**src/rtl/mua_decode_fifo.sv**
```systemverilog
// Decode-at-push instruction queue between the RX stage and the ALU.
// Each entry holds the decoded control word, routed operands and illegal flag.
package mua_pkg;
  typedef struct packed {
    logic       pre_x_en;
    logic       pre_x_sub;
    logic       pre_y_en;
    logic       pre_y_sub;
    logic       mul_x_en;
    logic       mul_y_en;
    logic [2:0] mul_x_sel;
    logic [2:0] mul_y_sel;
    logic       post_en;
    logic       post_sub;
  } alu_ctrl_t;
endpackage

module mua_decode_fifo
  import mua_pkg::*;
#(
  parameter int W        = 8,
  parameter int DEPTH    = 2,
  parameter bit DET_SWAP = 0
) (
  input  logic                       clk,
  input  logic                       rst,
  input  logic                       in_valid,
  output logic                       in_ready,
  input  logic [7:0]                 op,
  input  logic [W-1:0]               a1,
  input  logic [W-1:0]               a2,
  input  logic [W-1:0]               b1,
  input  logic [W-1:0]               b2,
  output logic                       out_valid,
  input  logic                       out_ready,
  output alu_ctrl_t                  ctrl,
  output logic [W-1:0]               x0,
  output logic [W-1:0]               x1,
  output logic [W-1:0]               y0,
  output logic [W-1:0]               y1,
  output logic                       out_illegal,
  output logic [$clog2(DEPTH+1)-1:0] count,
  output logic [7:0]                 err_cnt
);

  localparam int CW = $clog2(DEPTH + 1);
  localparam int AW = $clog2(DEPTH);
  localparam logic [CW-1:0] FULL = CW'(DEPTH);

  typedef struct packed {
    alu_ctrl_t    ctrl;
    logic         ill;
    logic [W-1:0] x0;
    logic [W-1:0] x1;
    logic [W-1:0] y0;
    logic [W-1:0] y1;
  } entry_t;

  entry_t          mem [DEPTH];
  entry_t          head;
  entry_t          dec;
  logic [AW-1:0]   wptr;
  logic [AW-1:0]   rptr;
  logic            push;
  logic            pop;
  logic            swap;

  assign in_ready  = !rst && (count < FULL);
  assign out_valid = (count != '0);
  assign push      = in_valid && in_ready;
  assign pop       = out_valid && out_ready;
  assign swap      = DET_SWAP && (op == 8'h09);

  always_comb begin
    dec           = '0;
    dec.ctrl.mul_x_sel = 3'd1;
    dec.ctrl.mul_y_sel = 3'd1;
    dec.ill       = 1'b0;
    dec.x0        = a1;
    dec.x1        = swap ? b2 : a2;
    dec.y0        = b1;
    dec.y1        = swap ? a2 : b2;
    unique case (op) inside
      8'h00: ;
      [8'h01:8'h05]: begin
        dec.ctrl.mul_x_en = 1'b1;
        dec.ctrl.mul_y_en = 1'b1;
        dec.ctrl.post_en  = 1'b1;
      end
      8'h06, 8'h07: begin
        dec.ctrl.pre_x_en  = 1'b1;
        dec.ctrl.pre_y_en  = 1'b1;
        dec.ctrl.pre_x_sub = op[0];
        dec.ctrl.pre_y_sub = op[0];
        dec.ctrl.mul_x_en  = 1'b1;
        dec.ctrl.mul_y_en  = 1'b1;
        dec.ctrl.mul_x_sel = 3'd4;
        dec.ctrl.mul_y_sel = 3'd4;
      end
      [8'h08:8'h0A]: begin
        dec.ctrl.mul_x_en = 1'b1;
        dec.ctrl.mul_y_en = 1'b1;
        dec.ctrl.post_en  = 1'b1;
        dec.ctrl.post_sub = 1'b1;
      end
      8'h0B: begin
        dec.ctrl.pre_x_en  = 1'b1;
        dec.ctrl.pre_x_sub = 1'b1;
        dec.ctrl.pre_y_en  = 1'b1;
        dec.ctrl.pre_y_sub = 1'b1;
        dec.ctrl.mul_x_en  = 1'b1;
        dec.ctrl.mul_y_en  = 1'b1;
        dec.ctrl.mul_x_sel = 3'd2;
        dec.ctrl.mul_y_sel = 3'd2;
        dec.ctrl.post_en   = 1'b1;
        dec.ctrl.post_sub  = 1'b1;
      end
      8'h0C: begin
        dec.ctrl.pre_x_en = 1'b1;
        dec.ctrl.post_en  = 1'b1;
      end
      8'h0D: begin
        dec.ctrl.mul_x_en = 1'b1;
        dec.ctrl.mul_y_en = 1'b1;
      end
      8'h0E: begin
        dec.ctrl.mul_x_en  = 1'b1;
        dec.ctrl.mul_x_sel = 3'd4;
        dec.ctrl.pre_y_en  = 1'b1;
        dec.ctrl.pre_y_sub = 1'b1;
        dec.ctrl.mul_y_en  = 1'b1;
        dec.ctrl.mul_y_sel = 3'd3;
        dec.ctrl.post_en   = 1'b1;
      end
      8'h0F: begin
        dec.ctrl.pre_x_en  = 1'b1;
        dec.ctrl.pre_x_sub = 1'b1;
        dec.ctrl.mul_x_en  = 1'b1;
        dec.ctrl.mul_x_sel = 3'd3;
        dec.ctrl.mul_y_en  = 1'b1;
        dec.ctrl.mul_y_sel = 3'd4;
        dec.ctrl.post_en   = 1'b1;
      end
      default: dec.ill = 1'b1;
    endcase
  end

  // Payload storage is never reset; validity comes from count alone.
  always_ff @(posedge clk) begin
    if (push) mem[wptr] <= dec;
  end

  always_ff @(posedge clk) begin
    if (rst) begin
      wptr    <= '0;
      rptr    <= '0;
      count   <= '0;
      err_cnt <= '0;
    end else begin
      if (push) wptr <= wptr + 1'b1;
      if (pop)  rptr <= rptr + 1'b1;
      if (push && !pop)      count <= count + 1'b1;
      else if (pop && !push) count <= count - 1'b1;
      if (push && dec.ill && err_cnt != 8'hFF)
        err_cnt <= err_cnt + 1'b1;
    end
  end

  assign head        = out_valid ? mem[rptr] : '0;
  assign ctrl        = head.ctrl;
  assign x0          = head.x0;
  assign x1          = head.x1;
  assign y0          = head.y0;
  assign y1          = head.y1;
  assign out_illegal = head.ill;

endmodule

```
**config.mk**
```make
export PLATFORM = ihp-sg13g2
export DESIGN_NAME = mua_decode_fifo
export DESIGN_NICKNAME = d
export VERILOG_FILES = /design/src/rtl/mua_decode_fifo.sv
export SDC_FILE = /design/constraint.sdc
export NUM_CORES = 1
export LEC_CHECK = 0
export BUFFER_PORTS_ARGS = -buffer_cell sg13g2_buf_4
export CAP_MARGIN = 20
export CORE_MARGIN = 17
export CORE_UTILIZATION = 51
export CTS_CLUSTER_DIAMETER = 40
export DETAILED_ROUTE_END_ITERATION = 7
export PLACE_DENSITY = 0.82
export REMOVE_ABC_BUFFERS = 1
export SLEW_MARGIN = 20
export SYNTH_ARGS = -nofsm -noshare
export SYNTH_HDL_FRONTEND = slang
export SYNTH_SLANG_ARGS = --single-unit
```
**constraint.sdc**
```tcl
create_clock -name clk -period 2.3 [get_ports clk]
set_clock_uncertainty 0.15 [all_clocks]
set_input_delay 0 -clock clk [delete_from_list [all_inputs] [get_ports clk]]
set_output_delay 0 -clock clk [all_outputs]
set_load 0.1 [all_outputs]
```
# After elaboration in Yosys (flattened, before gate mapping)
# Memory sizes are Yosys's and may differ from the RTL's. A register that Yosys moved wholly into a read port is not among the register bits.
# Index checks and enable logic that the tools add are counted.
# classes
magnitude_cmp	5
add_sub_neg	5
eq_ne	8
reduce_logical	16
n_mux	70
# ops
cell	n
6-bit 2-to-1 mux	8
47-bit 2-to-1 mux	1
1-bit 2-to-1 mux	41
8-bit by 4-bit equality test with 1-bit output, second input constant	5
2-bit 2-to-1 mux	19
8-bit by 3-bit equality test with 1-bit output, second input constant	2
1-bit logical AND	9
8-bit by 1-bit adder with 8-bit output, second input constant	1
8-bit by 1-bit greater-or-equal comparator with 1-bit output, second input constant	1
8-bit by 4-bit greater-or-equal comparator with 1-bit output, second input constant	1
8-bit by 3-bit less-or-equal comparator with 1-bit output, second input constant	1
8-bit by 4-bit less-or-equal comparator with 1-bit output, second input constant	1
8-bit logical NOT	1
8-bit inequality test, second input constant	1
5-bit 2-to-1 mux	1
2-bit nonzero test	2
1-bit logical NOT	3
1-bit adder, second input constant	2
2-bit by 1-bit adder with 2-bit output, second input constant	1
2-bit less-than comparator, second input constant	1
2-bit OR reduction	1
2-bit by 1-bit subtractor with 2-bit output, second input constant	1
# totals
mem_count	1
wordCells	109
output_inout_bits	59
input_bits	44
ram_bits	94
ff_bits	12
# memory_table
name	depth	word_bits	rd	rd_ports_with_merged_regs	wr	line	rtl
mem	2	47	1	1	1	59	entry_t mem [DEPTH];

# Logic depth before layout (Yosys ltp)
# Gate-level depths: netlist (run 1).
# depth
ltp_word	12
depth_mapped	7
mapped_depth_nobuf	5

# Worst setup path after synthesis (run 1)
# No wires, ideal clock.
# synth_path
path_type	register to output
from	reg count[1]
to	out ctrl[9] in the netlist's numbering
arrival_ps	2141
required_time_ps	2150
path_buffers	4
path_stages_with_launch	7
setup_slack_ps	9
cell_sequence	dfrbpq_1 buf_16 nor2_1 buf_1 buf_1 a21oi_1 buf_1
# synth_rtl
item	line	rtl
from (decl)	42	output logic [$clog2(DEPTH+1)-1:0] count,
from (signal assigned)	162	if (push && !pop) count <= count + 1'b1;
from (signal assigned)	163	else if (pop && !push) count <= count - 1'b1;
to (decl)	36	output alu_ctrl_t ctrl,

# Final worst setup path (run 1)
# layout_path
from	reg count[1]
to	mem mem[0][10] in the netlist's numbering
# layout_between
elab_chain_cells	5
# layout_lines
item	line	rtl
2-bit less-than comparator	68	assign in_ready = !rst && (count < FULL);
1-bit logical AND	68	
1-bit logical AND	70	assign push = in_valid && in_ready;
1-bit 2-to-1 mux	150	if (push) mem[wptr] <= dec;
1-bit 2-to-1 mux (implied by the code)	150	
to (decl)	59	
# Every way passes these cells.

==> results of run 1 <==
==> flip-flops by register name (all words and copies together), names as in the netlist, named ones only <==
register and cells:
mem 92, wptr 1, err_cnt 8, count 2, rptr 1
==> cells in the final DEF (no fill, tap or decap), types with 5 or more instances in the layout <==
cell	synthesis	layout
and2_1	5	5
nor2_1	15	15
mux2_1	70	70
dlygate4sd3_1	0	47
buf_4	0	105
inv_1	10	17
buf_1	26	40
tiehi	1	105
and4_1	5	5
nand2_1	77	77
a21oi_1	55	55
buf_8	6	16
o21ai_1	27	27
dfrbpq_1	105	105
nand2b_1	47	47
nor3_1	11	11
==> power groups by stage <==
stage / sequential [W] / combinational [W] / clock, W
finish: 0.00305 / 0.000989 / 0.000970
global route: 0.00307 / 0.00106 / 0.00106
CTS: 0.00305 / 0.000988 / 0.000996
detailed placement: 0.00308 / 0.000931 / 0
global placement: 0.00306 / 0.000908 / 0
floorplan: 0.00304 / 0.000686 / 0
==> area by class of cell <==
cell class	instances	area (µm²)
sequential	105	5140
tie	105	762
timing repair buffer	192	2580
clock inverter	7	38.1
multi-input combinational	343	3720
fill	771	5160
clock buffer	17	392
inverter	10	54.4
==> critical path, delay by kind of cell (launching register included) <==
kind / cells / cell delay, ns
and+or+nand+nor: 2 / 0.73
buffers and inverters: 1 / 0.38
DFF: 1 / 0.24
muxes: 1 / 0.28
==> logic make-up (layout without fill, tap and decap cells) <==
family	Yosys count	in the layout
flip-flops	105	105
buffers and inverters	49	226
AND/OR/NAND/NOR	182	182
other	1	105
XOR/XNOR	5	5
AO/OA/AOI/OAI	86	86
multiplexers	70	70
==> metal layers <==
metal / wire, µm / vias up / GRT usage, %
Metal3: 7700 / 57 / 13.4
Metal4: 175 / 0 / 0
Metal2: 9910 / 1832 / 21.8
Metal1: - / 2209 / -
Metal5: 0 / - / 0
==> through the flow <==
stage | cell area, µm² | utilization, % | cells
floorplan | 9680 | - | 563
global placement | 11500 | 64.4 | 708
detailed placement | 11500 | 64.4 | 708
CTS | 12700 | 71.1 | 779
global route | 12700 | 71.1 | 779
finish | 12700 | 71.1 | 779
==> Yosys cell counts, types with 2 or more instances <==
master	n
buf_2	6
nand2b_1	47
xor2_1	4
nor2_1	15
a21o_1	3
inv_1	10
nand2_1	77
dfrbpq_1	105
and4_1	5
or2_1	2
nand3b_1	2
and3_1	4
and2_1	5
mux2_1	70
nor3_1	11
buf_8	6
buf_1	26
nand4_1	2
o21ai_1	27
nor2b_1	2
nand3_1	3
a21oi_1	55
==> path summary, 6_finish.rpt <==
| path | to | cells past startpoint | slack, ns |
|---|---|---|---|
| hold reg to reg | mem[0][37]$_DFFE_PP_ | 2 | 0.14 |
| hold / removal | err_cnt[1]$_SDFFE_PP0P_ | 5 | 0.05 |
| setup / recovery | mem[0][10]$_DFFE_PP_ | 4 | 0.41 |
| setup reg to reg | mem[0][10]$_DFFE_PP_ | 4 | 0.41 |
==> repair_timing <==
item | in CTS | in global routing
endpoints found under the setup margin | 0 | 0
endpoints found under the hold margin | 105 | 0
hold buffers | 47 | 0
==> flow_metrics.py, run 1 <==
metrics = {
    "placed_design": {
        "place_worst_setup_slack_ns": 0.529,
        "place_congestion": 0.514,
        "hpwl_mm": 13.6,
        "io_buffers": 102,
    },
    "detailed_routing": {
        "drt-initial-drc-count": 222,
        "wirelength_mm": 17.8,
        "avgViaCountPerCell": 5.26,
        "drt-pass1-iter-count": 4,
        "wl_per_cell_um": 22.8,
        "ant_nets": 0,
        "vias": 4098,
        "drc": 0,
    },
    "layout": {
        "antennaDiodeCount": 0,
        "synthToLayoutAreaGrowth_pct": 35.6,
        "final_nets": 818,
        "drive_gt1_share_pct": 16.3,
    },
    "logic_synthesis": {
        "synth_compound_area_share_pct": 8.48,
        "synth-simple-area-share_pct": 16.9,
        "synth_xor_area_share_pct": 0.776,
        "synth.top_cell.area_share_pct": 55.0,
        "yosysWarnings": 1,
        "syn_inst": 498,
        "synth_top_cell_by_area": "dfrbpq_1",
        "synth_top_flop_cell": "dfrbpq_1",
        "synthMuxAreaShare_pct": 13.6,
        "synth_cell_types": 33,
        "synth_comb_area_leader": "simple AND/OR/NAND/NOR gates",
        "synth_area_leaders": "dfrbpq_1, mux2_1, nand2_1, a21oi_1, nand2b_1",
        "synth_area_um2": 9350,
        "yosysSeqAreaShare_pct": 55.0,
        "avgSynthCellArea_um2": 18.8,
        "ys_ff_latch": 105,
    },
    "pwr": {
        "p_comb_share_pct": 19.7,
        "p_leak_nw": 425,
        "pwr-share-seq_pct": 60.9,
        "power_w": 0.00501,
        "pwr-share-clk_pct": 19.4,
        "vdd_ir_drop_max_v": 0.0163,
        "swShare_pct": 22.7,
        "internal_power_w": 0.00387,
        "power_switching_w": 0.00114,
        "p_per_area_nw_per_um2": 395,
    },
    "clock_network": {
        "clock_tree.buffer_depth": 2,
        "htreeDepth": 4,
        "cts_setup_buffers": 0,
        "postCtsResizedCells": 0,
        "cts_sinks": 105,
        "clk_pin_slew_ns": 0.04,
        "cts_tree": "built",
        "cts_buffers": 17,
        "insertion_delay_ns": 0.33,
        "cts-root-buf": "buf_4",
    },
    "timing": {
        "worst_pin_slew_ns": 0.688,
        "hold_viol_final": 0,
        "max-slew-margin-rel_pct": 72.6,
        "finalCriticalPeriod_ns": 1.89,
        "holdWs_ns": 0.0544,
        "setup_viol_count_final": 0,
        "fanout_violations": 1,
        "fin_crit_sh_pct": 82.3,
        "clock.fmax_ghz": 0.528,
        "layout_setup_ws_ns": 0.406,
        "drv_slew": 0,
        "rsz0062_at_grt": "no",
        "tns_ns": 0,
    },
    "critical_path": {
        "required_ns": 2.37,
        "arrival_ns": 1.96,
        "worstSetupPathType": "register to register",
        "slowest_delay_ns": 0.55,
        "crit_fanout": 8,
        "slowest_stage": "nor3_1",
        "cp-startpoint": "count[1]$_SDFFE_PP0P_",
        "path_cells": "nand2b_2 -> nor3_1 -> mux2_1 -> dlygate4sd3_1",
        "r2r_start": "count[1]$_SDFFE_PP0P_",
        "cp-end-kind": "register",
        "startpoint_type": "register",
    },
    "hold_path": {
        "hp-class": "input pin to register",
        "holdCritStartpoint": "op[4]",
    },
    "floorplanning": {
        "pin_count": 103,
        "core_region_area_um2": 17800,
        "die_h_um": 169,
        "rows": 35,
        "die-area_um2": 28700,
        "die_w_um": 169,
        "start_util_pct": 52.4,
        "n_tap_cell": 0,
    },
    "status": {
        "violations": "max-fanout violations",
        "outcome": "complete, but fails checks",
    },
    "grt": {
        "grt_max_degree": 17,
        "grt_overflow": 0,
        "grt_pass1_wl_mm": 28.6,
        "grtUsageTotal_pct": 8.58,
        "antenna_found_initial": 0,
        "first_global_vias": 4359,
    },
    "job": {
        "cap_viol_max_count": 0,
    },
}
Note: power is estimated with default switching activity, not from simulation.
==> run 2: changes to the inputs <==
--- a/config.mk
+++ b/config.mk
@@ -8,10 +8,10 @@
 export BUFFER_PORTS_ARGS = -buffer_cell sg13g2_buf_4
 export CAP_MARGIN = 20
 export CORE_MARGIN = 17
-export CORE_UTILIZATION = 51
+export CORE_UTILIZATION = 50
 export CTS_CLUSTER_DIAMETER = 40
 export DETAILED_ROUTE_END_ITERATION = 7
-export PLACE_DENSITY = 0.82
+export PLACE_DENSITY = 0.83
 export REMOVE_ABC_BUFFERS = 1
 export SLEW_MARGIN = 20
 export SYNTH_ARGS = -nofsm -noshare
==> constraint.sdc (replaced) <==
create_clock -name clk -period 1.6 [get_ports clk]
set_clock_uncertainty 0.15 [all_clocks]
set_input_delay 0 -clock clk [delete_from_list [all_inputs] [get_ports clk]]
set_output_delay 0 -clock clk [all_outputs]
set_load 0.1 [all_outputs]
==> run 2 against run 1 <==
Against the previous run: the flow still finishes with violations (max-fanout violations); register-to-register slack worse by 0.33 ns; sequential share of layout area is 0.52 points lower; sequential cell count stayed put; cell count is 1.4% higher; die area is 1.6% higher; utilization is 0.15 points higher; setup slack worse by 0.33 ns; clock-buffer cell count stayed put; non-clock buffer count is 11 higher; power is 45% higher; maximum frequency is 25% higher; global-route usage hardly changed; critical path type unchanged; critical endpoint is now mem[0][21]$_DFFE_PP_.
==> flow_metrics.py, run 2 (same netlist as run 1, synthesis figures left out) <==
metrics = {
    "status": {
        "outcome": "complete, but fails checks",
        "violations": "max-fanout violations",
    },
    "critical_path": {
        "required_ns": 1.66,
        "cp-end-kind": "register",
        "crit_fanout": 8,
        "worstSetupPathType": "register to register",
        "startpoint_type": "register",
        "arrival_ns": 1.58,
    },
    "pwr": {
        "p_leak_nw": 427,
        "pwr-share-clk_pct": 19.4,
        "power_switching_w": 0.00165,
        "pwr-share-seq_pct": 60.5,
        "p_comb_share_pct": 20.2,
        "power_w": 0.00724,
        "vdd_ir_drop_max_v": 0.00981,
        "swShare_pct": 22.9,
        "internal_power_w": 0.00558,
        "p_per_area_nw_per_um2": 563,
    },
    "floorplanning": {
        "rows": 35,
        "n_tap_cell": 0,
        "die_h_um": 171,
        "core_region_area_um2": 18000,
        "die_w_um": 171,
        "start_util_pct": 51.9,
        "die-area_um2": 29200,
        "pin_count": 103,
    },
    "timing": {
        "hold_viol_final": 0,
        "worst_pin_slew_ns": 0.267,
        "finalCriticalPeriod_ns": 1.52,
        "fin_crit_sh_pct": 95.0,
        "setup_viol_count_final": 0,
        "clock.fmax_ghz": 0.658,
        "max-slew-margin-rel_pct": 89.4,
        "fanout_violations": 1,
        "rsz0062_at_grt": "no",
        "drv_slew": 0,
    },
    "detailed_routing": {
        "wirelength_mm": 18.0,
        "vias": 4155,
        "drt-initial-drc-count": 309,
        "avgViaCountPerCell": 5.26,
        "ant_nets": 0,
        "drt-pass1-iter-count": 4,
        "drc": 0,
        "wl_per_cell_um": 22.7,
    },
    "job": {
        "cap_viol_max_count": 0,
    },
    "grt": {
        "first_global_vias": 4445,
        "antenna_found_initial": 0,
        "grtUsageTotal_pct": 8.56,
        "grt_pass1_wl_mm": 28.7,
        "grt_overflow": 0,
        "grt_max_degree": 17,
    },
    "clock_network": {
        "cts_sinks": 105,
        "clk_pin_slew_ns": 0.04,
        "clock_tree.buffer_depth": 2,
        "cts_buffers": 17,
        "insertion_delay_ns": 0.33,
        "cts_tree": "built",
        "cts-root-buf": "buf_4",
        "htreeDepth": 4,
    },
    "layout": {
        "final_nets": 829,
        "drive_gt1_share_pct": 17.7,
        "largest_reg_flops": 92,
        "final_cell_mix": "dfrbpq_1, tiehi, buf_4, nand2_1, mux2_1",
        "top_register": "mem",
        "synthToLayoutAreaGrowth_pct": 37.4,
        "reg_top3": "mem x92, err_cnt x8, count x2",
        "antennaDiodeCount": 0,
        "fin_cells": 790,
    },
    "placed_design": {
        "place_congestion": 0.508,
        "io_buffers": 102,
        "placed_cells": 715,
        "hpwl_mm": 13.1,
    },
    "hold_path": {
        "hp-class": "input pin to register",
    },
}
run 2: final timing paths:
kind	endpoint	slack, ns	cells past startpoint	startpoint
worst max register to register	mem[0][21]$_DFFE_PP_	0.08	5	count[1]$_SDFFE_PP0P_
worst min-delay path	mem[0][15]$_DFFE_PP_	0.09	3	b1[7]
worst max-delay path	mem[0][21]$_DFFE_PP_	0.08	5	count[1]$_SDFFE_PP0P_
worst min register to register	mem[0][34]$_DFFE_PP_	0.14	2	mem[0][34]$_DFFE_PP_
run 2: power groups by stage:
stage	combinational (W)	clock [W]	sequential, W
finish	0.00146	0.00140	0.00438
CTS	0.00144	0.00144	0.00437
detailed placement	0.00135	0	0.00441
global route	0.00156	0.00153	0.00441
floorplan	0.000986	0	0.00438
global placement	0.00132	0	0.00439
run 2: final cells by class:
| class | count | area (µm²) |
|---|---|---|
| flip-flops and latches | 105 | 5140 |
| clock buffers | 17 | 392 |
| fillers | 799 | 5190 |
| clock inverters | 7 | 38.1 |
| tie cells | 105 | 762 |
| repair buffers | 203 | 2720 |
| inverters | 10 | 54.4 |
| multi-input cells | 343 | 3730 |
run 2: through the flow:
step	setup TNS, ns	util [%]	worst slack, ns	cell area, µm²	hold slack, ns
3_5_place_dp	0	64.0	0.163	11500	0.0499
5_1_grt	0	71.2	0.00807	12800	0.0595
3_3_place_gp	0	64.0	0.203	11500	0.0486
6_report	0	71.2	0.0803	12800	0.0889
4_1_cts	0	70.8	0.0186	12800	0.0766
2_1_floorplan	-127.01	-	-1.32	9680	-0.0973
run 2: critical path, stage by stage (launching register included):
cell and delay, ns:
dfrbpq_1 0.25, nand2b_2 0.19, nor3_2 0.11, buf_4 0.15, mux2_1 0.17, dlygate4sd3_1 0.39
run 2: what timing repair did:
action / in CTS / in global routing
endpoints found under the setup margin: 15 / 26
hold buffers: 49 / 0
pin swaps: 0 / 1
hold endpoints to repair: 105 / 0
gates resized for setup: 1 / 11
cloned: 0 / 0
setup buffers: 0 / 2
run 2: per-layer routing:
layer	vias to the layer above	GRT usage [%]	routed length, µm
Metal5	-	0	0
Metal3	76	13.0	7540
Metal2	1848	22.0	10000
Metal1	2231	-	-
Metal4	0	0.249	422
==> run 3: changes to the inputs <==
--- a/config.mk
+++ b/config.mk
@@ -11,6 +11,7 @@
 export CORE_UTILIZATION = 50
 export CTS_CLUSTER_DIAMETER = 40
 export DETAILED_ROUTE_END_ITERATION = 7
+export MAX_ROUTING_LAYER = Metal4
 export PLACE_DENSITY = 0.83
 export REMOVE_ABC_BUFFERS = 1
 export SLEW_MARGIN = 20
==> run 3 against run 2 <==
Against the previous run: the flow still finishes with violations (max-fanout violations); wire length is 0.67% higher; maximum frequency rose by 0.29%; combinational power barely moved; largest power group unchanged.
==> flow_metrics.py, run 3 (same netlist as run 1, synthesis figures left out) <==
metrics = {
    "layout": {
        "antennaDiodeCount": 0,
        "drive_gt1_share_pct": 17.7,
        "synthToLayoutAreaGrowth_pct": 37.5,
        "fillers": 799,
        "final_area_um2": 12900,
        "reg_top3": "mem x92, err_cnt x8, count x2",
        "final_nets": 829,
        "largest_reg_flops": 92,
        "final_cell_mix": "dfrbpq_1, tiehi, buf_4, nand2_1, mux2_1",
        "top_register": "mem",
        "register_area_um2": 5140,
        "multiInputGateArea_um2": 3730,
    },
    "critical_path": {
        "cp-end-kind": "register",
        "r2r_start": "count[1]$_SDFFE_PP0P_",
        "rr_endpoint": "mem[0][21]$_DFFE_PP_",
        "crit_fanout": 8,
        "startpoint_type": "register",
        "required_ns": 1.66,
        "r2r_slack_ns": 0.08,
        "rr_worst_depth": 5,
        "worstSetupPathType": "register to register",
        "arrival_ns": 1.58,
    },
    "clock_network": {
        "cts_buffers": 17,
        "insertion_delay_ns": 0.33,
        "clock_tree.buffer_depth": 2,
        "cts_tree": "built",
        "cts-root-buf": "buf_4",
        "htreeDepth": 4,
        "cts_sinks": 105,
        "clk_pin_slew_ns": 0.04,
    },
    "detailed_routing": {
        "avgViaCountPerCell": 5.25,
        "drt-initial-drc-count": 255,
        "route.metal4.wl_um": 313,
        "ant_nets": 0,
        "wl_per_cell_um": 22.9,
        "wl_metal2_mm": 10.1,
        "drc": 0,
        "vias": 4151,
        "wirelength_mm": 18.1,
        "wl_metal3_mm": 7.63,
        "drt-pass1-iter-count": 4,
    },
    "pwr": {
        "pwr-share-seq_pct": 60.5,
        "vdd_ir_drop_max_v": 0.00984,
        "internal_power_w": 0.00559,
        "p_per_area_nw_per_um2": 563,
        "p_leak_nw": 427,
        "p_comb_share_pct": 20.2,
        "power_switching_w": 0.00165,
        "pwr-share-clk_pct": 19.3,
        "swShare_pct": 22.8,
    },
    "floorplanning": {
        "n_tap_cell": 0,
        "die-area_um2": 29200,
        "pin_count": 103,
        "rows": 35,
        "die_h_um": 171,
        "start_util_pct": 51.9,
        "die_w_um": 171,
        "core_region_area_um2": 18000,
    },
    "hold_path": {
        "holdCritStartpoint": "b1[7]",
        "min_to": "mem[0][15]$_DFFE_PP_",
        "hp-class": "input pin to register",
        "min_path_cells": 3,
    },
    "timing": {
        "clock.fmax_ghz": 0.660,
        "fanout_violations": 1,
        "holdWs_ns": 0.0903,
        "setup_viol_count_final": 0,
        "worst_pin_slew_ns": 0.270,
        "layout_setup_ws_ns": 0.0847,
        "fin_crit_sh_pct": 94.7,
        "finalCriticalPeriod_ns": 1.52,
        "rsz0062_at_grt": "no",
        "hold_viol_final": 0,
        "max-slew-margin-rel_pct": 89.2,
        "drv_slew": 0,
    },
    "job": {
        "cap_viol_max_count": 0,
    },
    "status": {
        "violations": "max-fanout violations",
        "outcome": "complete, but fails checks",
    },
    "placed_design": {
        "place_congestion": 0.631,
        "hpwl_mm": 13.1,
        "dpl_cell_area_um2": 11500,
        "io_buffers": 102,
        "place_worst_setup_slack_ns": 0.163,
    },
    "grt": {
        "grt_overflow": 0,
        "grtUsageTotal_pct": 11.9,
        "antenna_found_initial": 0,
        "grt_max_degree": 17,
        "grt_pass1_wl_mm": 28.8,
        "first_global_vias": 4468,
    },
}
[run 3: stage by stage]
stage | setup TNS, ns | cells | utilization [%] | total power (W)
2_1_floorplan | -127.01 | 563 | - | 0.00536
3_3_place_gp | 0 | 715 | 64.0 | 0.00571
3_5_place_dp | 0 | 715 | 64.0 | 0.00576
4_1_cts | 0 | 788 | 70.8 | 0.00725
5_1_grt | 0 | 790 | 71.3 | 0.00751
6_report | 0 | 790 | 71.3 | 0.00724
[run 3: layer usage]
metal   vias to the layer above  share of wire, %  global-route usage [%]
Metal3                       64                42                    12.9
Metal1                     2233                 -                       -
Metal4                        0               1.7                   0.249
Metal5                        -                 0                       -
Metal2                     1854                56                    22.2
[run 3: how the worst max path moves through the flow]
stage	startpoint	slack [ns]	end
CTS	op[4]	0.02	mem[1][40]$_DFFE_PP_
floorplan	count[1]$_SDFFE_PP0P_	-1.32	mem[0][34]$_DFFE_PP_
detailed placement	count[1]$_SDFFE_PP0P_	0.16	mem[0][1]$_DFFE_PP_
global placement	count[1]$_SDFFE_PP0P_	0.20	mem[0][28]$_DFFE_PP_
finish	count[1]$_SDFFE_PP0P_	0.08	mem[0][21]$_DFFE_PP_
global route	count[1]$_SDFFE_PP0P_	0.007	mem[0][21]$_DFFE_PP_
[run 3: repair_timing]
item                                   in CTS  in global routing
pin swaps                                   0                  1
endpoints found under the hold margin     105                  0
gates cloned                                0                  0
setup endpoints to repair                  15                 30
resized for setup                           1                 12
hold buffers                               49                  0
setup buffers                               0                  2
[run 3: power by group through the flow]
stage | clock, W | combinational, W | sequential (W)
6_report | 0.00140 | 0.00147 | 0.00438
3_3_place_gp | 0 | 0.00132 | 0.00439
5_1_grt | 0.00153 | 0.00156 | 0.00441
4_1_cts | 0.00144 | 0.00144 | 0.00437
2_1_floorplan | 0 | 0.000986 | 0.00438
3_5_place_dp | 0 | 0.00135 | 0.00441
[run 3: layout make-up]
class / instances / share of cell area, %
sequential: 105 / 40.0
multi-input combinational: 343 / 29.0
timing repair buffer: 203 / 21.3
tie: 105 / 5.93
clock buffer: 17 / 3.05
inverter: 10 / 0.423
clock inverter: 7 / 0.296
[run 3: critical path, stage by stage, from the launching register on]
cell and delay [ns]:
dfrbpq_1 0.25, nand2b_2 0.19, nor3_2 0.10, buf_4 0.15, mux2_1 0.17, dlygate4sd3_1 0.39
